This run uses the IHP SG13G2 PDK with a modified .lib file. The gates' delay, capacitance and power values were changed, so the results differ from those of the original IHP SG13G2. The other PDK files (.lef, .gds, wire RC) are unchanged.

==> config.mk <==
export PLATFORM = ihp-sg13g2
export DESIGN_NAME = ex_result_buffer
export DESIGN_NICKNAME = d
export VERILOG_FILES = /design/src/rtl/ex_result_buffer.sv
export SDC_FILE = /design/constraint.sdc
export NUM_CORES = 1
export LEC_CHECK = 0
export ABC_AREA = 1
export BUFFER_PORTS_ARGS = -buffer_cell sg13g2_buf_1
export CORE_ASPECT_RATIO = 0.5
export CORE_MARGIN = 17
export CORE_UTILIZATION = 68
export CTS_CLUSTER_DIAMETER = 120
export CTS_CLUSTER_SIZE = 8
export DETAILED_ROUTE_END_ITERATION = 8
export GPL_TIMING_DRIVEN = 0
export LIB_FILES = /design/modified/sg13g2_stdcell_typ_1p20V_25C.lib
export PLACE_DENSITY = 0.89
export RECOVER_POWER = 25
export SYNTH_ARGS = -nofsm -noshare
export SYNTH_HDL_FRONTEND = slang
export SYNTH_SLANG_ARGS = --single-unit
==> constraint.sdc <==
create_clock -name clock -period 5.56 [get_ports clock]
set_input_delay 0.278 -clock clock [delete_from_list [all_inputs] [get_ports clock]]
set_output_delay 0.278 -clock clock [all_outputs]
set_load 0.005 [all_outputs]
==> src/rtl/ex_result_buffer.sv <==
// Execute-stage result buffer: FU arbitration, circular FIFO, registered ex_reg.
// Define EXBUF_BYPASS_EN to let an empty FIFO forward straight to ex_reg.
package ex_pkg;
  typedef struct packed {
    logic        valid;
    logic [5:0]  Tag;
    logic        take_branch;
    logic [31:0] NPC;
    logic [31:0] alu_result;
  } EX_PACKET;
endpackage

module ex_result_buffer
  import ex_pkg::*;
#(
  parameter int DEPTH  = 4,
  parameter int NUM_FU = 2
) (
  input  logic                   clock,
  input  logic                   reset,
  input  logic                   squash,
  input  EX_PACKET               fu_packet [NUM_FU],
  output logic [NUM_FU-1:0]      fu_ready,
  output EX_PACKET               ex_reg,
  output logic [$clog2(DEPTH):0] occupancy
);

  localparam int AW = $clog2(DEPTH);
  localparam int CW = AW + 1;
  localparam int PW = (NUM_FU > 2) ? 2 : 1;
`ifdef EXBUF_BYPASS_EN
  localparam bit BYP_EN = 1'b1;
`else
  localparam bit BYP_EN = 1'b0;
`endif

  EX_PACKET      mem_q [DEPTH];
  EX_PACKET      mem_d [DEPTH];
  logic [AW-1:0] head_q, head_d;
  logic [AW-1:0] tail_q, tail_d;
  logic [CW-1:0] count_q, count_d;
  logic [PW-1:0] rr_q, rr_d;
  EX_PACKET      ex_reg_q, ex_reg_d;

  // Position of a port in the cyclic order that starts at rr.
  function automatic int slot_off(input int port, input int rr);
    return (port - rr + NUM_FU) % NUM_FU;
  endfunction

  // The head slot frees up this cycle when anything is queued.
  always_comb begin : ready_logic
    int free;
    free = DEPTH - int'(count_q) + ((count_q != '0) ? 1 : 0);
    fu_ready = '0;
    for (int j = 0; j < NUM_FU; j++)
      fu_ready[j] = (slot_off(j, int'(rr_q)) < free);
    if (!reset || squash)
      fu_ready = '0;
  end

  always_comb begin : queue_logic
    int   n_enq;
    logic byp_done;
    logic is_byp;
    logic denied;
    mem_d    = mem_q;
    head_d   = head_q;
    tail_d   = tail_q;
    rr_d     = rr_q;
    ex_reg_d = '0;
    n_enq    = 0;
    byp_done = 1'b0;
    is_byp   = 1'b0;
    denied   = 1'b0;
    if (count_q != '0) begin
      ex_reg_d = mem_q[head_q];
      head_d   = head_q + AW'(1);
    end
    for (int k = 0; k < NUM_FU; k++) begin
      for (int j = 0; j < NUM_FU; j++) begin
        if (slot_off(j, int'(rr_q)) == k && fu_packet[j].valid) begin
          if (fu_ready[j]) begin
            is_byp = BYP_EN && (count_q == '0) && !byp_done;
            if (is_byp) begin
              ex_reg_d = fu_packet[j];
              byp_done = 1'b1;
            end else begin
              mem_d[tail_q + AW'(n_enq)] = fu_packet[j];
              n_enq = n_enq + 1;
            end
          end else if (!denied) begin
            rr_d   = PW'(j);
            denied = 1'b1;
          end
        end
      end
    end
    tail_d  = tail_q + AW'(n_enq);
    count_d = CW'(int'(count_q) - ((count_q != '0) ? 1 : 0) + n_enq);
    if (squash) begin
      head_d   = '0;
      tail_d   = '0;
      count_d  = '0;
      rr_d     = '0;
      ex_reg_d = '0;
    end
  end

  always_ff @(posedge clock or negedge reset) begin
    if (!reset) begin
      head_q   <= '0;
      tail_q   <= '0;
      count_q  <= '0;
      rr_q     <= '0;
      ex_reg_q <= '0;
    end else begin
      head_q   <= head_d;
      tail_q   <= tail_d;
      count_q  <= count_d;
      rr_q     <= rr_d;
      ex_reg_q <= ex_reg_d;
    end
  end

  // Payload storage needs no reset; count gates every read.
  always_ff @(posedge clock) begin
    mem_q <= mem_d;
  end

  assign ex_reg    = ex_reg_q;
  assign occupancy = count_q;

endmodule

==> ihp-sg13g2_excerpts/config.mk <==
# Some lines of ihp-sg13g2/config.mk
# A value set with ?= is a default, which the design's own settings replace.
export DONT_USE_CELLS += \
sg13g2_lgcp_1 \
sg13g2_sighold \
sg13g2_slgcp_1 \
sg13g2_dfrbp_2
export IO_PLACER_V ?= Metal2
export IO_PLACER_H ?= Metal3
export CORE_MARGIN ?= 17.5
export PLACE_DENSITY ?= 0.65
export MIN_ROUTING_LAYER    ?= Metal2
export MAX_ROUTING_LAYER    ?= Metal5
==> ihp-sg13g2_excerpts/tech.lef <==
# Some lines of ihp-sg13g2/lef/sg13g2_tech.lef
LAYER Metal2
  TYPE ROUTING ;
  DIRECTION VERTICAL ;
  PITCH 0.48 ;
  WIDTH 0.20 ;
END Metal2
LAYER Metal3
  TYPE ROUTING ;
  DIRECTION HORIZONTAL ;
  PITCH 0.42 ;
  WIDTH 0.20 ;
END Metal3
LAYER Metal4
  TYPE ROUTING ;
  DIRECTION VERTICAL ;
  PITCH 0.48 ;
  WIDTH 0.20 ;
END Metal4
LAYER Metal5
  TYPE ROUTING ;
  DIRECTION HORIZONTAL ;
  PITCH 0.42 ;
  WIDTH 0.20 ;
END Metal5
# Some lines of ihp-sg13g2/lef/sg13g2_stdcell.lef
SITE CoreSite
  CLASS CORE ;
  SIZE 0.48 BY 3.78 ;
END CoreSite
==> ihp-sg13g2_excerpts/setRC.tcl <==
# Some lines of ihp-sg13g2/setRC.tcl
# kohm/um and pF/um, for estimates until the routed wires are extracted.
set_layer_rc -layer Metal2 -resistance 2.53519E-03 -capacitance 1.69121E-04
set_layer_rc -layer Metal3 -resistance 1.54329E-03 -capacitance 1.82832E-04
set_layer_rc -layer Metal4 -resistance 6.31424E-04 -capacitance 1.66454E-04
set_layer_rc -layer Metal5 -resistance 6.84051E-04 -capacitance 8.57431E-05
set_wire_rc -signal -resistance 2.07259E-03 -capacitance 1.73072E-04
set_wire_rc -clock -resistance 2.48603E-03 -capacitance 1.44812E-04
==> ihp-sg13g2_excerpts/modified/cells.lib <==
/* modified .lib (not the original values) */
/* An excerpt, not the whole library; the values are the modified ones that the flow read. Cells:
   for some kinds of gate, the type with the most total area after synthesis (run 1). It also covers
   part of the worst setup path after synthesis (run 1). Delay tables are given for some arcs of
   that path, cut to the rows and columns near its slews and loads. Where several tables fit an
   arc's edges, the slowest sets its delay; tables that set no delay on this path are left out. The
   other tables are samples, cut to their first index points. Everything else is left out. */
/* /design/modified/sg13g2_stdcell_typ_1p20V_25C.lib (modified) */
library (sg13g2_stdcell_typ_1p20V_25C) {
  delay_model : table_lookup;
  capacitive_load_unit (1,pf);
  leakage_power_unit : "1pW";
  time_unit : "1ns";
  voltage_unit : "1V";
  input_threshold_pct_fall : 50;
  input_threshold_pct_rise : 50;
  nom_voltage : 1.2;
  output_threshold_pct_fall : 50;
  output_threshold_pct_rise : 50;
  slew_lower_threshold_pct_fall : 20;
  slew_lower_threshold_pct_rise : 20;
  slew_upper_threshold_pct_fall : 80;
  slew_upper_threshold_pct_rise : 80;
  power_lut_template (POWER_7x7ds1) {
    variable_1 : input_transition_time;
    variable_2 : total_output_net_capacitance;
  }
  lu_table_template (TIMING_DELAY_7x7ds1) {
    variable_1 : input_net_transition;
    variable_2 : total_output_net_capacitance;
  }
  power_lut_template (passive_POWER_7x1ds1) {
    variable_1 : input_transition_time;
  }
  cell (sg13g2_a21oi_1) {
    area : 9.072;
    cell_leakage_power : 103.029;
    pin (Y) {
      direction : "output";
      function : "!((A1*A2)+B1)";
      timing () {
        related_pin : "A1";
        timing_sense : negative_unate;
        timing_type : combinational;
        cell_fall (TIMING_DELAY_7x7ds1) {
          index_1 ("0.0966, 0.174");
          index_2 ("0.001, 0.0234");
          values ( \
            "0.0809865, 0.208019", \
            "0.102502, 0.251618" \
          );
        }
      }
      internal_power () {
        related_pin : "B1";
        rise_power (POWER_7x7ds1) {
          index_1 ("0.0186, 0.0966");
          index_2 ("0.001, 0.0234, 0.039");
          values ( \
            "0.00293236, 0.00351742, 0.00346345", \
            "0.00285463, 0.00319201, 0.00325482" \
          );
        }
      }
    }
    pin (A1) {
      direction : "input";
      capacitance : 0.002381;
    }
    pin (A2) {
      direction : "input";
      capacitance : 0.0024091;
    }
    pin (B1) {
      direction : "input";
      capacitance : 0.00227385;
    }
  }
  cell (sg13g2_and3_1) {
    area : 12.7008;
    cell_leakage_power : 115.863;
    pin (X) {
      direction : "output";
      function : "(A*B*C)";
      timing () {
        related_pin : "A";
        timing_sense : positive_unate;
        timing_type : combinational;
        cell_rise (TIMING_DELAY_7x7ds1) {
          index_1 ("0.0186, 0.0966, 0.174");
          index_2 ("0.001, 0.0234");
          values ( \
            "0.124962, 0.230056", \
            "0.169163, 0.274967", \
            "0.20134, 0.309278" \
          );
        }
      }
    }
    pin (A) {
      direction : "input";
      capacitance : 0.00192715;
    }
    pin (B) {
      direction : "input";
      capacitance : 0.00191095;
    }
    pin (C) {
      direction : "input";
      capacitance : 0.00191708;
    }
  }
  cell (sg13g2_buf_16) {
    area : 45.36;
    cell_leakage_power : 692.695;
    pin (X) {
      direction : "output";
      function : "A";
    }
    pin (A) {
      direction : "input";
      capacitance : 0.0150039;
    }
  }
  cell (sg13g2_buf_8) {
    area : 23.5872;
    pin (X) {
      direction : "output";
      function : "A";
      timing () {
        related_pin : "A";
        timing_sense : positive_unate;
        timing_type : combinational;
        cell_fall (TIMING_DELAY_7x7ds1) {
          index_1 ("0.0186, 0.0966");
          index_2 ("0.001, 0.1872");
          values ( \
            "0.104017, 0.212164", \
            "0.165327, 0.275469" \
          );
        }
      }
    }
    pin (A) {
      direction : "input";
      capacitance : 0.00753789;
    }
  }
  cell (sg13g2_dfrbpq_1) {
    area : 48.9888;
    cell_leakage_power : 500.306;
    pin (Q) {
      direction : "output";
      function : "IQ";
      timing () {
        related_pin : "CLK";
        timing_sense : non_unate;
        timing_type : rising_edge;
        cell_fall (TIMING_DELAY_7x7ds1) {
          index_1 ("0.0186, 0.0966");
          index_2 ("0.001, 0.0234, 0.039");
          values ( \
            "0.260742, 0.353409, 0.411905", \
            "0.324301, 0.417182, 0.475909" \
          );
        }
      }
    }
    pin (CLK) {
      direction : "input";
      capacitance : 0.00240962;
      internal_power () {
        rise_power (passive_POWER_7x1ds1) {
          index_1 ("0.0186, 0.0966, 0.174");
          values ( \
            "0.0165702, 0.0159907, 0.0160303" \
          );
        }
      }
    }
    pin (D) {
      direction : "input";
      capacitance : 0.00123507;
    }
    pin (RESET_B) {
      direction : "input";
      capacitance : 0.00442539;
    }
    ff (IQ,IQN) {
      clear : "RESET_B'";
      clocked_on : "CLK";
      next_state : "D";
    }
  }
  cell (sg13g2_inv_1) {
    area : 5.4432;
    cell_leakage_power : 45.3623;
    pin (Y) {
      direction : "output";
      function : "!(A)";
      timing () {
        related_pin : "A";
        timing_sense : negative_unate;
        timing_type : combinational;
        cell_rise (TIMING_DELAY_7x7ds1) {
          index_1 ("0.0186, 0.0966, 0.174");
          index_2 ("0.001, 0.0234");
          values ( \
            "0.0380447, 0.157059", \
            "0.0736918, 0.235651", \
            "0.0914997, 0.297906" \
          );
        }
      }
    }
    pin (A) {
      direction : "input";
      capacitance : 0.00223661;
    }
  }
  cell (sg13g2_nand2_1) {
    area : 7.2576;
    cell_leakage_power : 51.1847;
    pin (Y) {
      direction : "output";
      function : "!(A*B)";
    }
    pin (A) {
      direction : "input";
      capacitance : 0.00225103;
    }
    pin (B) {
      direction : "input";
      capacitance : 0.00232293;
    }
  }
  cell (sg13g2_nand3_1) {
    area : 9.072;
    pin (Y) {
      direction : "output";
      function : "!(A*B*C)";
      timing () {
        related_pin : "A";
        timing_sense : negative_unate;
        timing_type : combinational;
        cell_fall (TIMING_DELAY_7x7ds1) {
          index_1 ("0.0186, 0.0966, 0.174");
          index_2 ("0.001, 0.0234");
          values ( \
            "0.0808305, 0.331647", \
            "0.127734, 0.399429", \
            "0.157565, 0.464285" \
          );
        }
      }
    }
    pin (A) {
      direction : "input";
      capacitance : 0.00224622;
    }
    pin (B) {
      direction : "input";
      capacitance : 0.0023474;
    }
    pin (C) {
      direction : "input";
      capacitance : 0.00232375;
    }
  }
  cell (sg13g2_nor2_1) {
    area : 7.2576;
    cell_leakage_power : 54.7295;
    pin (Y) {
      direction : "output";
      function : "!(A+B)";
    }
    pin (A) {
      direction : "input";
      capacitance : 0.00276702;
    }
    pin (B) {
      direction : "input";
      capacitance : 0.00265634;
    }
  }
  cell (sg13g2_nor2_2) {
    area : 10.8864;
    pin (Y) {
      direction : "output";
      function : "!(A+B)";
      timing () {
        related_pin : "B";
        timing_sense : negative_unate;
        timing_type : combinational;
        cell_rise (TIMING_DELAY_7x7ds1) {
          index_1 ("0.0186, 0.0966");
          index_2 ("0.001, 0.0234, 0.039");
          values ( \
            "0.0521823, 0.166853, 0.243558", \
            "0.0866626, 0.223847, 0.302274" \
          );
        }
      }
    }
    pin (A) {
      direction : "input";
      capacitance : 0.00528102;
    }
    pin (B) {
      direction : "input";
      capacitance : 0.00509993;
    }
  }
  cell (sg13g2_o21ai_1) {
    area : 9.072;
    cell_leakage_power : 94.98;
    pin (Y) {
      direction : "output";
      function : "!((A1+A2)*B1)";
      timing () {
        related_pin : "A2";
        timing_sense : negative_unate;
        timing_type : combinational;
        cell_rise (TIMING_DELAY_7x7ds1) {
          index_1 ("0.0186, 0.0966");
          index_2 ("0.001, 0.0234, 0.039");
          values ( \
            "0.0783683, 0.289928, 0.433806", \
            "0.117783, 0.337669, 0.482019" \
          );
        }
      }
      internal_power () {
        related_pin : "B1";
        rise_power (POWER_7x7ds1) {
          index_1 ("0.0186, 0.0966, 0.174");
          index_2 ("0.001, 0.0234");
          values ( \
            "0.00271004, 0.00353186", \
            "0.00246462, 0.00315416", \
            "0.00270189, 0.00292268" \
          );
        }
      }
    }
    pin (A1) {
      direction : "input";
      capacitance : 0.00225894;
    }
    pin (A2) {
      direction : "input";
      capacitance : 0.0022382;
    }
    pin (B1) {
      direction : "input";
      capacitance : 0.00215045;
    }
  }
  cell (sg13g2_or3_1) {
    area : 12.7008;
    cell_leakage_power : 125.581;
    pin (X) {
      direction : "output";
      function : "(A+B+C)";
      timing () {
        related_pin : "A";
        timing_sense : positive_unate;
        timing_type : combinational;
        cell_rise (TIMING_DELAY_7x7ds1) {
          index_1 ("0.0186, 0.0966");
          index_2 ("0.001, 0.0234, 0.039");
          values ( \
            "0.0923157, 0.189042, 0.251547", \
            "0.150782, 0.248072, 0.31052" \
          );
        }
      }
    }
    pin (A) {
      direction : "input";
      capacitance : 0.00236075;
    }
    pin (B) {
      direction : "input";
      capacitance : 0.00230014;
    }
    pin (C) {
      direction : "input";
      capacitance : 0.0021868;
    }
  }
  cell (sg13g2_tiehi) {
    area : 7.2576;
    cell_leakage_power : 49.3562;
    pin (L_HI) {
      direction : "output";
      function : "1";
    }
  }
  cell (sg13g2_xnor2_1) {
    area : 14.5152;
    cell_leakage_power : 134.389;
    pin (Y) {
      direction : "output";
      function : "!(A^B)";
      timing () {
        related_pin : "B";
        timing_sense : positive_unate;
        timing_type : combinational;
        when : "A";
        cell_rise (TIMING_DELAY_7x7ds1) {
          index_1 ("0.0186, 0.0966, 0.174");
          index_2 ("0.001, 0.0234, 0.039");
          values ( \
            "0.0796441, 0.157828, 0.207914", \
            "0.117387, 0.197335, 0.247886", \
            "0.142364, 0.223358, 0.274151" \
          );
        }
      }
    }
    pin (A) {
      direction : "input";
      capacitance : 0.00505961;
    }
    pin (B) {
      direction : "input";
      capacitance : 0.00457948;
    }
  }
}
Results with the modified .lib:
# ---- Word level (Yosys, flattened, before mapping)
# Cells that the tools add are included.
dict set report word_totals {
  out_inout_bits 77
  in_bits 147
  wordCells 136
  register_bits 368
}
dict set report classes {
  order_cmp 11
  muxes 57
  bitwise 7
  n_reduce_logical 14
  n_eq_ne 2
  n_addsub 16
}
# cell n
set op_table {}
lappend op_table {{$mux W288} 8}
lappend op_table {{$bwmux W288} 4}
lappend op_table {{$demux W72 S2} 4}
lappend op_table {{$mux W72} 8}
lappend op_table {{$bmux W72 S2} 1}
lappend op_table {{$logic_not A32 Y1} 2}
lappend op_table {{$mux W1} 21}
lappend op_table {{$mux W3} 7}
lappend op_table {{$ge A3 B3 Y1 const B} 5}
lappend op_table {{$not A2 Y3} 5}
lappend op_table {{$lt A3 B1 Y1 const B} 4}
lappend op_table {{$lt A2 B5 Y1} 2}
lappend op_table {{$add A2 B2 Y2} 4}
lappend op_table {{$add A2 B3 Y4 const B} 2}
lappend op_table {{$logic_and A1 B1 Y1} 8}
lappend op_table {{$mux W2} 4}
lappend op_table {{$add A3 B2 Y3 const B} 2}
lappend op_table {{$add A4 B2 Y5} 1}
lappend op_table {{$eq A2 B2 Y1 const B} 2}
lappend op_table {{$sub A1 B1 Y2 const A} 2}
lappend op_table {{$sub A3 B3 Y4 const A} 1}
lappend op_table {{$add A3 B3 Y3} 1}
lappend op_table {{$reduce_bool A3 Y1} 1}
lappend op_table {{$sub A3 B1 Y3} 1}
lappend op_table {{6 further kinds} 7}

# ---- Longest topological paths before layout
# Gate-level depths: netlist (run 1).
dict set report logic_depth {
  word_depth 22
  mapped_depth 20
  mapped_depth_nobuf 12
}

# ---- Least setup slack after synthesis (run 1)
# No wires, ideal clock.
dict set report synth_timing {
  path_kind {flip-flop to flip-flop}
  from {register count_q[1] (netlist: occupancy[1])}
  to {register mem_q[108] (netlist name)}
  path_stages_with_launch 20
  synth_period_minus_slack_ps 2933
  setup_time_ps 217
  required_ps 5343
  arrival_ps 2717
  slack_ps 2627
  n_path_buf 8
  cell_sequence {dfrbpq_1 -> buf_8 -> nor2_2 -> a21oi_1 -> nor2_2 -> buf_8 -> nand3_1 -> buf_4 -> a21oi_2 -> buf_8 -> xnor2_1 -> buf_8 -> nor2_2 -> buf_8 -> buf_16 -> buf_16 -> nor2_1 -> a21oi_2 -> o21ai_1 -> a21oi_2}
}
# element line
set synth_rtl {}
lappend synth_rtl {{start: declaration} 41} ;# logic [CW-1:0] count_q, count_d;
lappend synth_rtl {{start signal: assignment} 119} ;# count_q <= count_d;
lappend synth_rtl {{end signal: assignment} 127} ;# mem_q <= mem_d;
lappend synth_rtl {{end: declaration} 37} ;# EX_PACKET mem_q [DEPTH];

# ---- Use of the excerpt's cells after synthesis (run 1)
# cell n area_um2
set synth_cell_usage {}
lappend synth_cell_usage {dfrbpq_1 368 18027.9}
lappend synth_cell_usage {a21oi_1 1671 15159.3}
lappend synth_cell_usage {o21ai_1 542 4917.0}
lappend synth_cell_usage {nor2_1 595 4318.3}
lappend synth_cell_usage {inv_1 455 2476.7}
lappend synth_cell_usage {nand2_1 326 2366.0}
lappend synth_cell_usage {buf_16 47 2131.9}
lappend synth_cell_usage {buf_8 88 2075.7}
lappend synth_cell_usage {nor2_2 79 860.0}
lappend synth_cell_usage {xnor2_1 9 130.6}
lappend synth_cell_usage {nand3_1 7 63.5}
lappend synth_cell_usage {and3_1 4 50.8}
lappend synth_cell_usage {or3_1 2 25.4}
lappend synth_cell_usage {tiehi 1 7.3}
lappend synth_cell_usage {{types not in the excerpt (17)} 1008 10608.7}
lappend synth_cell_usage {total 5202 63219.1}

# ---- Slew, load and delay along the worst setup path after synthesis (run 1)
# No wires, ideal clock.
dict set report synth_path_start {
  path_kind {flip-flop to flip-flop}
  launch_clk_at_ns 0.0000
}
# cell arc edges input_transition_ns fanout output_load_pF cell_delay_ns out_arrival_ns
set synth_path_arcs {}
lappend synth_path_arcs {dfrbpq_1 {CLK to Q} {rise to fall} 0.0000 2 0.0124 0.2928 0.2928}
lappend synth_path_arcs {buf_8 {A to X} {fall to fall} 0.0798 4 0.0153 0.1605 0.4533}
lappend synth_path_arcs {nor2_2 {B to Y} {fall to rise} 0.0387 3 0.0092 0.1051 0.5584}
lappend synth_path_arcs {a21oi_1 {A1 to Y} {rise to fall} 0.1043 1 0.0050 0.1060 0.6644}
lappend synth_path_arcs {nor2_2 {B to Y} {fall to rise} 0.0744 1 0.0077 0.1158 0.7802}
lappend synth_path_arcs {buf_8 {A to X} {rise to rise} 0.0990 10 0.0257 0.1720 0.9522}
lappend synth_path_arcs {nand3_1 {A to Y} {rise to fall} 0.0493 1 0.0031 0.1238 1.0760}
lappend synth_path_arcs {buf_4 {A to X} {fall to fall} 0.1029 5 0.0203 0.1906 1.2666}
lappend synth_path_arcs {a21oi_2 {A2 to Y} {fall to rise} 0.0547 1 0.0077 0.0988 1.3654}
lappend synth_path_arcs {buf_8 {A to X} {rise to rise} 0.0840 6 0.0189 0.1562 1.5216}
lappend synth_path_arcs {xnor2_1 {B to Y} {rise to rise} 0.0429 1 0.0077 0.1148 1.6364}
lappend synth_path_arcs {buf_8 {A to X} {rise to rise} 0.1156 4 0.0176 0.1755 1.8119}
lappend synth_path_arcs {nor2_2 {A to Y} {rise to fall} 0.0445 1 0.0074 0.0694 1.8813}
lappend synth_path_arcs {buf_8 {A to X} {fall to fall} 0.0469 3 0.0369 0.1473 2.0286}
lappend synth_path_arcs {buf_16 {A to X} {fall to fall} 0.0498 7 0.1033 0.1588 2.1874}
lappend synth_path_arcs {buf_16 {A to X} {fall to fall} 0.0593 10 0.0473 0.1498 2.3371}
lappend synth_path_arcs {nor2_1 {B to Y} {fall to rise} 0.0430 1 0.0046 0.1081 2.4452}
lappend synth_path_arcs {a21oi_2 {B1 to Y} {rise to fall} 0.1017 2 0.0047 0.0552 2.5004}
lappend synth_path_arcs {o21ai_1 {A2 to Y} {fall to rise} 0.0631 1 0.0046 0.1351 2.6355}
lappend synth_path_arcs {a21oi_2 {A1 to Y} {rise to fall} 0.1167 1 0.0012 0.0811 2.7167}
dict set report synth_path_end {
  arrival_ns 2.7167
  required_ns 5.3433
  slack_ns 2.6267
}

Results with the modified .lib:
==> results.json, run 1 <==
{
  "crit_fanout": 8,
  "routed_via_density": 7.318,
  "gp_congestion": 0.5778,
  "fp-row-count": 56,
  "power_density_nw_per_um2": 213.3,
  "multi_input_area_sq_um": 33830,
  "synthCells": 5202,
  "first_global_vias": 40060,
  "synth-xor-area-share_pct": 0.2296,
  "crit_path_cell_trace": "buf_1, buf_2, buf_2, nand2_2, buf_4, nor2_2, buf_8, buf_1, nand3_1, buf_4, a21oi_2, buf_8, xnor2_1, buf_8, buf_8, buf_1, buf_4, buf_1, nor3_1, a21oi_1, o21ai_1, a21oi_1",
  "violations": "max-fanout violations",
  "start_kind": "input pin",
  "p_switching_mw": 3.745,
  "cts_sinks": 368,
  "outcome": "finished, violations left",
  "dr_total_vias": 44780,
  "cts_buffers": 55,
  "timing.final.ws_setup_ns": 0.09980,
  "slew_violations": 0,
  "grt_pass1_wl_microns": 323100,
  "yosys.area_share.simple_pct": 15.92,
  "seq_power_share_pct": 47.7,
  "ys_seq_elements": 368,
  "tightest_slew_ns": 0.9470,
  "holdPathStages": 3,
  "fmax_mhz": 183.1,
  "grt_setup_unrepaired": "false",
  "io_buffers": 109,
  "cp_top_family": "buffers and inverters",
  "synthDistinctLibCells": 31,
  "yosys.area.top_type_share_pct": 28.52,
  "synth_flop_cell": "dfrbpq_1",
  "synthesis.area_sq_um": 63220,
  "clkTransAtPathRegs_ns": 0.05,
  "initial_core_util_pct": 69.36,
  "crit_buf_inv": 13,
  "grt-ovfl-total": 0,
  "antenna_found_initial": 0,
  "timing.final.crit_share_pct": 98.21,
  "synth_compound_area_share_pct": 37.35,
  "core_sq_um": 91140,
  "largest_register_ffs": 288,
  "cts_tree": "done",
  "nFillCells": 4091,
  "insertion_delay_ns": 0.53,
  "syn_to_final_growth_pct": 14.01,
  "synth_comb_area_leader": "compound AO/OA/AOI/OAI gates",
  "min_to": "rr_q$_DFF_PN0_",
  "r2r_setup_slack_ns": 0.36,
  "dieArea_sq_um": 116100,
  "dieWidth_microns": 465.2,
  "htree_levels": 3,
  "critical_path_class": "in2reg",
  "clock_skew_ns": 0.02070,
  "syn_area_per_cell_sq_um": 12.15,
  "post-synth-top-count-cell": "a21oi_1",
  "power_frac_comb_pct": 31.5,
  "reg2reg_to": "mem_q[63]$_DFF_P_",
  "rr_worst_depth": 20,
  "min-delay-start": "fu_packet[71]",
  "slew_headroom_pct": 62.23,
  "cpPeakStageDelay_ns": 0.53,
  "seq_area_frac_synth_pct": 28.52,
  "synth_area_leader_cell": "dfrbpq_1",
  "dp_hpwl_microns": 179500,
  "route.final.wire_length_microns": 225400,
  "clock_tree.root_cell": "buf_16",
  "synthMuxAreaShare_pct": 0,
  "fin_nets": 6261,
  "switching_share_pct": 24.36,
  "synthTopCellsByArea": "dfrbpq_1 (29%), a21oi_1 (24%), o21ai_1 (7.8%), nor2_1 (6.8%), a21oi_2 (5.5%)",
  "p_leak_nw": 1324,
  "p_int_mw": 11.63,
  "setup_viol": 0,
  "drive_gt1_share_pct": 12.97,
  "synthTopCellsByCount": "a21oi_1 (1671), nor2_1 (595), o21ai_1 (542)",
  "ir_drop_mv": 5.042,
  "grt.total_usage_pct": 24.40,
  "nWellTaps": 0,
  "io_pins": 224,
  "ant_nets": 0,
  "post_drt_wl_per_cell_microns": 36.84,
  "hold_path.class": "in2reg",
  "reg2reg_from": "occupancy[1]$_DFF_PN0_",
  "worstPathArrival_ns": 5.76,
  "postCtsSetupBuffers": 0,
  "drt_iter0_markers": 5704,
  "grt_max_degree": 11,
  "hold_violations": 0,
  "fanout_violations": 1,
  "pre_cts_ws_ns": -1.106,
  "drt_first_pass_iters": 5,
  "drc_errors": 0,
  "worstSetupEndpointType": "flip-flop",
  "ff_latch_area_sq_um": 18030,
  "die_height_microns": 249.6,
  "setup_tns_ns": 0,
  "power.clock.fraction_pct": 20.8,
  "crit_required_ns": 5.86,
  "ctsLongestPathBuffers": 3,
  "cpMaxStageDelayCell": "buf_1",
  "yosys_warnings": 1,
  "max-cap-violations": 0,
  "min_period_ns": 5.460
}
[what timing repair did]
item	CTS	global route
hold endpoints to repair	6	0
resized for setup	3	13
endpoints found under the setup margin	110	175
hold buffers	1	0
[area by class of cell]
cell class                 count  share of cell area (%)
clock buffer                  57                   3.587
sequential                   368                   25.01
timing repair buffer         568                   5.770
buffer                       636                   12.19
antenna                        5                 0.03776
inverter                     463                   3.575
multi-input combinational   3734                   46.93
tie                          288                   2.900
[cells by family (layout without fill, tap and decap cells)]
kind of cell           after synthesis  after routing
XOR/XNOR                            10             10
buffers and inverters             1099           1724
AO/OA/AOI/OAI                     2457           2457
AND/OR/NAND/NOR                   1267           1267
flip-flops                         368            368
other                                1            293
[power by group through the flow]
stage | registers [mW] | clock network [mW] | logic, mW
floorplan | 7.33 | 0 | 3.08
global placement | 7.39 | 0 | 4.12
detailed placement | 7.39 | 0 | 4.58
CTS | 7.32 | 3.15 | 4.63
global route | 7.37 | 3.25 | 5.17
finish | 7.33 | 3.20 | 4.84
[worst max-delay path by stage]
stage	from	to	depth (start not counted)
6_report	reset	mem_q[63]$_DFF_P_	22
5_1_grt	reset	mem_q[276]$_DFF_P_	23
4_1_cts	reset	mem_q[139]$_DFF_P_	23
3_5_place_dp	reset	mem_q[133]$_DFF_P_	23
3_3_place_gp	reset	mem_q[155]$_DFF_P_	17
2_1_floorplan	occupancy[1]$_DFF_PN0_	mem_q[108]$_DFF_P_	19
[cell usage in the layout (no fill, tap or decap), drive strengths merged, types with 5 or more instances in the layout]
cell type and n:
nor3 221, buf 1260, nand3 7, a21oi 1912, tiehi 288, xnor2 9
antennanp 5, nand2 351, nor2 674, dfrbpq 368, o21ai 542, inv 463
[worst reg2reg max path: cells and delay by family, from the launching register on]
| family | cells | stage delay [ns] |
|---|---|---|
| AOI/OAI and AO/OA | 5 | 0.69 |
| xor gates and xnor gates | 1 | 0.17 |
| buffers and inverters | 10 | 2.95 |
| DFF | 1 | 0.32 |
| and+or+nand+nor | 4 | 0.84 |
[layer usage]
layer,up-vias,global-route usage [%],wire length (microns)
Metal1,19260,-,-
Metal2,19470,49.65,78920
Metal3,5234,40.57,99120
Metal4,821,6.471,37260
Metal5,-,2.172,10100
[stage by stage]
stage | instances | hold slack, ns | instance area, sq um | power, mW | util [%]
after global routing | 6114 | 0.09153 | 72050 | 15.79 | 79.05
final | 6119 | 0.1392 | 72080 | 15.37 | 79.08
after detailed placement | 6055 | 0.4867 | 69410 | 11.98 | 76.16
after CTS | 6113 | 0.06046 | 72020 | 15.10 | 79.02
after floorplan | 5489 | 0.4419 | 65300 | 10.40 | -
after global placement | 5598 | 0.4924 | 66090 | 11.51 | 72.52
Power figures use the tool's default switching activity.
==> run 2: changes to the inputs <==
- ABC_AREA: 1 -> not set
- CORE_UTILIZATION: 68 -> 67
- TNS_END_PERCENT: not set -> 100
Results with the modified .lib:
==> run 2 against run 1 <==
Against the previous run: the flow now finishes without violations; register-to-register slack better by 0.39 ns; first-iteration DRC count is 33% lower; via count is 28% lower; hold slack worse by 0.039 ns; clock power is 1% lower; flip-flop and latch count stayed put; worst setup slack better by 0.054 ns.
==> results.json, run 2 <==
{
  "outcome": "complete, no violations",
  "p_int_mw": 10.48,
  "timing.final.ws_setup_ns": 0.1537,
  "htree_levels": 3,
  "grt_setup_unrepaired": "false",
  "synthCells": 3513,
  "setup_viol": 0,
  "syn_to_final_growth_pct": 14.20,
  "switching_share_pct": 17.31,
  "yosys.area.top_type_share_pct": 34.28,
  "tightest_slew_ns": 0.8350,
  "die_height_microns": 232.1,
  "grt-ovfl-total": 0,
  "wl_metal2_microns": 65280,
  "clock_tree.root_cell": "buf_16",
  "start_kind": "input pin",
  "postCtsSetupBuffers": 0,
  "p_leak_nw": 1196,
  "cts_buffers": 55,
  "initial_core_util_pct": 68.98,
  "slew_headroom_pct": 66.70,
  "power_frac_comb_pct": 19.2,
  "clock_skew_ns": 0.02047,
  "hold_violations": 0,
  "antenna_found_initial": 0,
  "route.final.wire_length_microns": 165000,
  "num_antenna_cells": 0,
  "synthTopCellsByCount": "o21ai_1 (728), nor2_1 (563), dfrbpq_1 (368)",
  "grt_max_degree": 9,
  "post_drt_wl_per_cell_microns": 38.89,
  "nWellTaps": 0,
  "crit_path_cell_trace": "buf_2, buf_2, buf_1, buf_1, nor2b_1, buf_4, buf_1, nand4_1, buf_4, buf_1, o21ai_1, a21oi_2, nor3_2, buf_8, buf_2, buf_8, buf_1, a22oi_1, o21ai_1",
  "dieWidth_microns": 430.2,
  "largest_register_ffs": 288,
  "dp_hpwl_microns": 125800,
  "dr_total_vias": 32060,
  "postPlaceCellArea_sq_um": 57480,
  "max-cap-violations": 0,
  "routed_via_density": 7.557,
  "fmax_mhz": 185.0,
  "crit_fanout": 8,
  "setup_tns_ns": 0,
  "clkTransAtPathRegs_ns": 0.04,
  "wl_metal4_microns": 26360,
  "metal3_length_microns": 67380,
  "ys_seq_elements": 368,
  "min_period_ns": 5.406,
  "final_cell_mix": "o21ai_1 (728), buf_1 (578), nor2_1 (563), dfrbpq_1 (368), tiehi (288)",
  "grt.total_usage_pct": 20.67,
  "seq_area_frac_synth_pct": 34.28,
  "ant_nets": 0,
  "power.clock.fraction_pct": 24.9,
  "fin_area_sq_um": 60060,
  "timing.final.crit_share_pct": 97.24,
  "grt_pass1_wl_microns": 239100,
  "gp_congestion": 0.5536,
  "fin_nets": 4389,
  "cts_tree": "done",
  "layout_commonest_cell": "o21ai_1",
  "insertion_delay_ns": 0.52,
  "pre_cts_ws_ns": -1.135,
  "critical_path_class": "in2reg",
  "synthesis.area_sq_um": 52590,
  "synth_flop_cell": "dfrbpq_1",
  "synth_area_leader_cell": "dfrbpq_1",
  "cpMaxStageDelayCell": "buf_1",
  "hold_path.class": "in2reg",
  "drive_gt1_share_pct": 10.99,
  "synthDistinctLibCells": 40,
  "fp-row-count": 51,
  "core_sq_um": 76250,
  "seq_power_share_pct": 55.9,
  "dieArea_sq_um": 99860,
  "p_switching_mw": 2.194,
  "drc_errors": 0,
  "syn_area_per_cell_sq_um": 14.97,
  "first_global_vias": 29440,
  "cts_sinks": 368,
  "io_pins": 224,
  "place_inst": 4186,
  "ff_latch_area_sq_um": 18030,
  "ctsLongestPathBuffers": 3,
  "synthTopCellsByArea": "dfrbpq_1 (34%), o21ai_1 (13%), mux2_1 (9.8%), nor2_1 (7.8%), a22oi_1 (5.9%)",
  "slew_violations": 0,
  "nFillCells": 2948,
  "io_buffers": 78,
  "crit_required_ns": 5.80,
  "ir_drop_mv": 5.947,
  "drt_iter0_markers": 3797,
  "ctsHoldBuffers": 0,
  "timing.critical_path.mode_cell": "buf_1",
  "drt_first_pass_iters": 5,
  "multi_input_area_sq_um": 27460,
  "yosys_warnings": 1,
  "worstSetupEndpointType": "flip-flop",
  "post-synth-top-count-cell": "o21ai_1",
  "fanout_violations": 0,
  "final_cells": 4242,
  "worstPathArrival_ns": 5.65,
  "power_density_nw_per_um2": 211.0,
  "cpPeakStageDelay_ns": 0.40,
  "fin_hold_ws_ns": 0.1006
}
## run 2: cell types whose count changed in the layout (fill, tap and decap cells not counted), sizes merged, moves of 8 or more
cell	change
a21oi	-1823
a22oi	+282
and2	+76
buf	-327
inv	-313
mux2	+284
mux4	+72
nand2	-263
nand2b	+9
nor2	-87
nor3	+10
o21ai	+186
or2	+8
## run 2: kinds of logic after synthesis
family | Yosys count | share of synthesized area (%)
and+or+nand+nor | 1030 | 16.77
other | 1 | 0.01380
AOI/OAI and AO/OA | 1107 | 20.14
buffers and inverters | 641 | 13.50
xor gates and xnor gates | 10 | 0.2760
DFF | 368 | 34.28
muxes | 356 | 15.02
## run 2: path summary, 6_finish.rpt
| kind | start | endpoint | slack (ns) | depth (start not counted) |
|---|---|---|---|---|
| setup / recovery | reset | mem_q[64]$_DFF_P_ | 0.15 | 19 |
| hold / removal | squash | head_q[1]$_DFFE_PN0P_ | 0.10 | 3 |
| setup reg to reg | occupancy[1]$_DFF_PN0_ | mem_q[64]$_DFF_P_ | 0.75 | 17 |
| max in group asynchronous | reset | ex_reg[8]$_DFF_PN0_ | 3.70 | 4 |
| hold reg to reg | mem_q[287]$_DFF_P_ | mem_q[287]$_DFF_P_ | 0.51 | 2 |
| min in group asynchronous | reset | head_q[0]$_DFFE_PN0P_ | 0.73 | 2 |
## run 2: layout make-up
cell class,count,area share (%)
Clock buffer,57,4.305
Sequential cell,368,30.01
Timing Repair Buffer,385,4.664
Inverter,150,1.374
Buffer,491,10.45
Tie cell,288,3.480
Multi-Input combinational cell,2503,45.72
## run 2: metrics by stage
step | power [mW] | utilization [%]
floorplan | 8.851 | -
detailed placement | 9.453 | 75.38
global placement | 9.220 | 72.45
CTS | 12.54 | 78.77
finish | 12.67 | 78.77
global route | 12.94 | 78.77
## run 2: critical path, delay by kind of cell
family	cells	cell delay (ns)
AO/OA/AOI/OAI	4	0.69
AND/OR/NAND/NOR	3	0.77
buffers and inverters	12	3.88
## run 2: power by group through the flow
stage	Clock, mW	Combinational (mW)	Sequential (mW)
after CTS	3.12	2.36	7.06
after global placement	0	2.11	7.11
after detailed placement	0	2.33	7.13
after global routing	3.22	2.60	7.11
after floorplan	0	1.86	6.99
final	3.16	2.44	7.08
## run 2: timing repair
item | 4_1_cts | 5_1_grt
gates resized for setup | 3 | 1
endpoints found under the setup margin | 156 | 128
endpoints found under the hold margin | 0 | 0
pin swaps | 0 | 0
## run 2: layer usage
layer   up-vias  part of all wire (%)  global-route usage [%]
Metal1    13780                     -                       -
Metal2    14400                    40                   46.63
Metal3     3514                    41                   31.10
Metal4      363                    16                   4.642
Metal5        -                   3.6                   2.006
==> run 3: changes to the inputs <==
- clock period: 5.56 -> 7 ns (I/O delays scaled with it)
Results with the modified .lib:
==> run 3 against run 2 <==
Against the previous run: routed wire length is essentially flat; utilization is the same; global-route usage is essentially flat; hold slack gained 0.072 ns; die area is the same; non-clock buffer count grew 1; clock-buffer cell count is the same; clock skew grew 0.0012 ns; critical path depth grew 1; worst setup slack gained 0.37 ns; flip-flop and latch count is the same; final cell count is essentially flat; critical endpoint is now mem_q[9]$_DFF_P_; largest power group unchanged.
==> results.json, run 3 (same netlist as run 2, synthesis figures left out) <==
{
  "fin_hold_ws_ns": 0.1728,
  "max-cap-violations": 0,
  "io_buffers": 78,
  "drt_iter0_markers": 3794,
  "fanout_violations": 0,
  "cpPeakStageDelay_ns": 0.63,
  "fmax_mhz": 154.3,
  "slew_headroom_pct": 55.49,
  "fin_nets": 4390,
  "fin_area_sq_um": 60060,
  "outcome": "complete, no violations",
  "setup_viol": 0,
  "layout_commonest_cell": "o21ai_1",
  "clock_skew_ns": 0.02165,
  "largest_register_ffs": 288,
  "io_pins": 224,
  "power_frac_comb_pct": 19.2,
  "crit_path_cell_trace": "buf_1, buf_1, buf_1, buf_1, buf_1, nor2b_1, buf_4, buf_1, nand4_1, buf_4, buf_1, o21ai_1, a21oi_2, nor3_2, buf_8, buf_1, buf_8, buf_1, a22oi_1, o21ai_1",
  "worstSetupEndpointType": "flip-flop",
  "cts_tree": "done",
  "slew_violations": 0,
  "postPlaceCellArea_sq_um": 57480,
  "cts_sinks": 368,
  "routed_via_density": 7.579,
  "power.clock.fraction_pct": 24.9,
  "hold_path.class": "in2reg",
  "gp_congestion": 0.5536,
  "p_leak_nw": 1195,
  "min_period_ns": 6.480,
  "route.final.wire_length_microns": 164900,
  "grt_max_degree": 9,
  "crit_fanout": 8,
  "final_cell_mix": "o21ai_1 (728), buf_1 (583), nor2_1 (563), dfrbpq_1 (368), tiehi (288)",
  "dieWidth_microns": 430.2,
  "num_antenna_cells": 0,
  "grt.total_usage_pct": 20.68,
  "grt_setup_unrepaired": "false",
  "p_int_mw": 8.324,
  "nWellTaps": 0,
  "start_kind": "input pin",
  "power_density_nw_per_um2": 167.7,
  "ctsLongestPathBuffers": 3,
  "tightest_slew_ns": 1.116,
  "cts_buffers": 55,
  "worstPathArrival_ns": 6.73,
  "ctsHoldBuffers": 0,
  "antenna_found_initial": 0,
  "p_switching_mw": 1.747,
  "place_inst": 4186,
  "dp_hpwl_microns": 125800,
  "postCtsSetupBuffers": 0,
  "first_global_vias": 29450,
  "seq_power_share_pct": 55.8,
  "setup_tns_ns": 0,
  "clkTransAtPathRegs_ns": 0.04,
  "drc_errors": 0,
  "nFillCells": 2949,
  "grt-ovfl-total": 0,
  "switching_share_pct": 17.34,
  "drt_first_pass_iters": 5,
  "initial_core_util_pct": 68.98,
  "cts_resized": 0,
  "final_util_pct": 78.77,
  "htree_levels": 3,
  "hold_violations": 0,
  "syn_to_final_growth_pct": 14.20,
  "die_height_microns": 232.1,
  "insertion_delay_ns": 0.51,
  "cpMaxStageDelayCell": "buf_1",
  "critical_path_class": "in2reg",
  "dieArea_sq_um": 99860,
  "final_cells": 4243,
  "ant_nets": 0,
  "ir_drop_mv": 4.710,
  "crit_required_ns": 7.25,
  "grt_pass1_wl_microns": 239200,
  "drive_gt1_share_pct": 10.89,
  "dr_total_vias": 32160,
  "clock_tree.root_cell": "buf_16",
  "core_sq_um": 76250,
  "timing.final.crit_share_pct": 92.57,
  "post_drt_wl_per_cell_microns": 38.87,
  "fp-row-count": 51,
  "timing.critical_path.mode_cell": "buf_1"
}
[run 3: stage by stage]
stage               setup slack [ns]  total power, mW
global placement              0.8358            7.323
finish                        0.5203            10.07
CTS                           0.7088            9.957
detailed placement            0.2328            7.509
global route                  0.2708            10.28
floorplan                      4.597            7.030
[run 3: routing by layer]
layer	routed length, microns	GRT usage [%]
Metal4	26410	4.742
Metal2	65240	46.60
Metal5	5744	2.006
Metal3	67520	31.09
[run 3: cell type report]
cell class	instances	area, sq um	share of cell area (%)
multi-input combinational	2503	27460	45.72
sequential	368	18030	30.01
timing repair buffer	386	2801	4.664
clock buffer	57	2586	4.305
tie	288	2090	3.480
buffer	491	6274	10.45
inverter	150	825.6	1.374
[run 3: critical path, delay by kind of cell]
| family | cells | cell delay [ns] |
|---|---|---|
| compound gates | 4 | 0.67 |
| buf+inv | 13 | 4.92 |
| simple gates | 3 | 0.77 |
[run 3: worst paths after layout]
check	from	to	slack (ns)	depth (start not counted)
setup / recovery	reset	mem_q[9]$_DFF_P_	0.52	20
hold / removal	squash	head_q[1]$_DFFE_PN0P_	0.17	3
setup reg to reg	occupancy[1]$_DFF_PN0_	mem_q[9]$_DFF_P_	1.84	17
hold reg to reg	mem_q[287]$_DFF_P_	mem_q[287]$_DFF_P_	0.50	2
max in group asynchronous	reset	occupancy[2]$_DFF_PN0_	4.74	5
min in group asynchronous	reset	ex_reg[24]$_DFF_PN0_	0.98	2
[run 3: power by group through the flow]
stage	logic (mW)	clock network (mW)	registers [mW]
6_report	1.94	2.51	5.62
5_1_grt	2.07	2.56	5.65
4_1_cts	1.87	2.48	5.61
3_5_place_dp	1.85	0	5.66
3_3_place_gp	1.68	0	5.65
2_1_floorplan	1.48	0	5.55
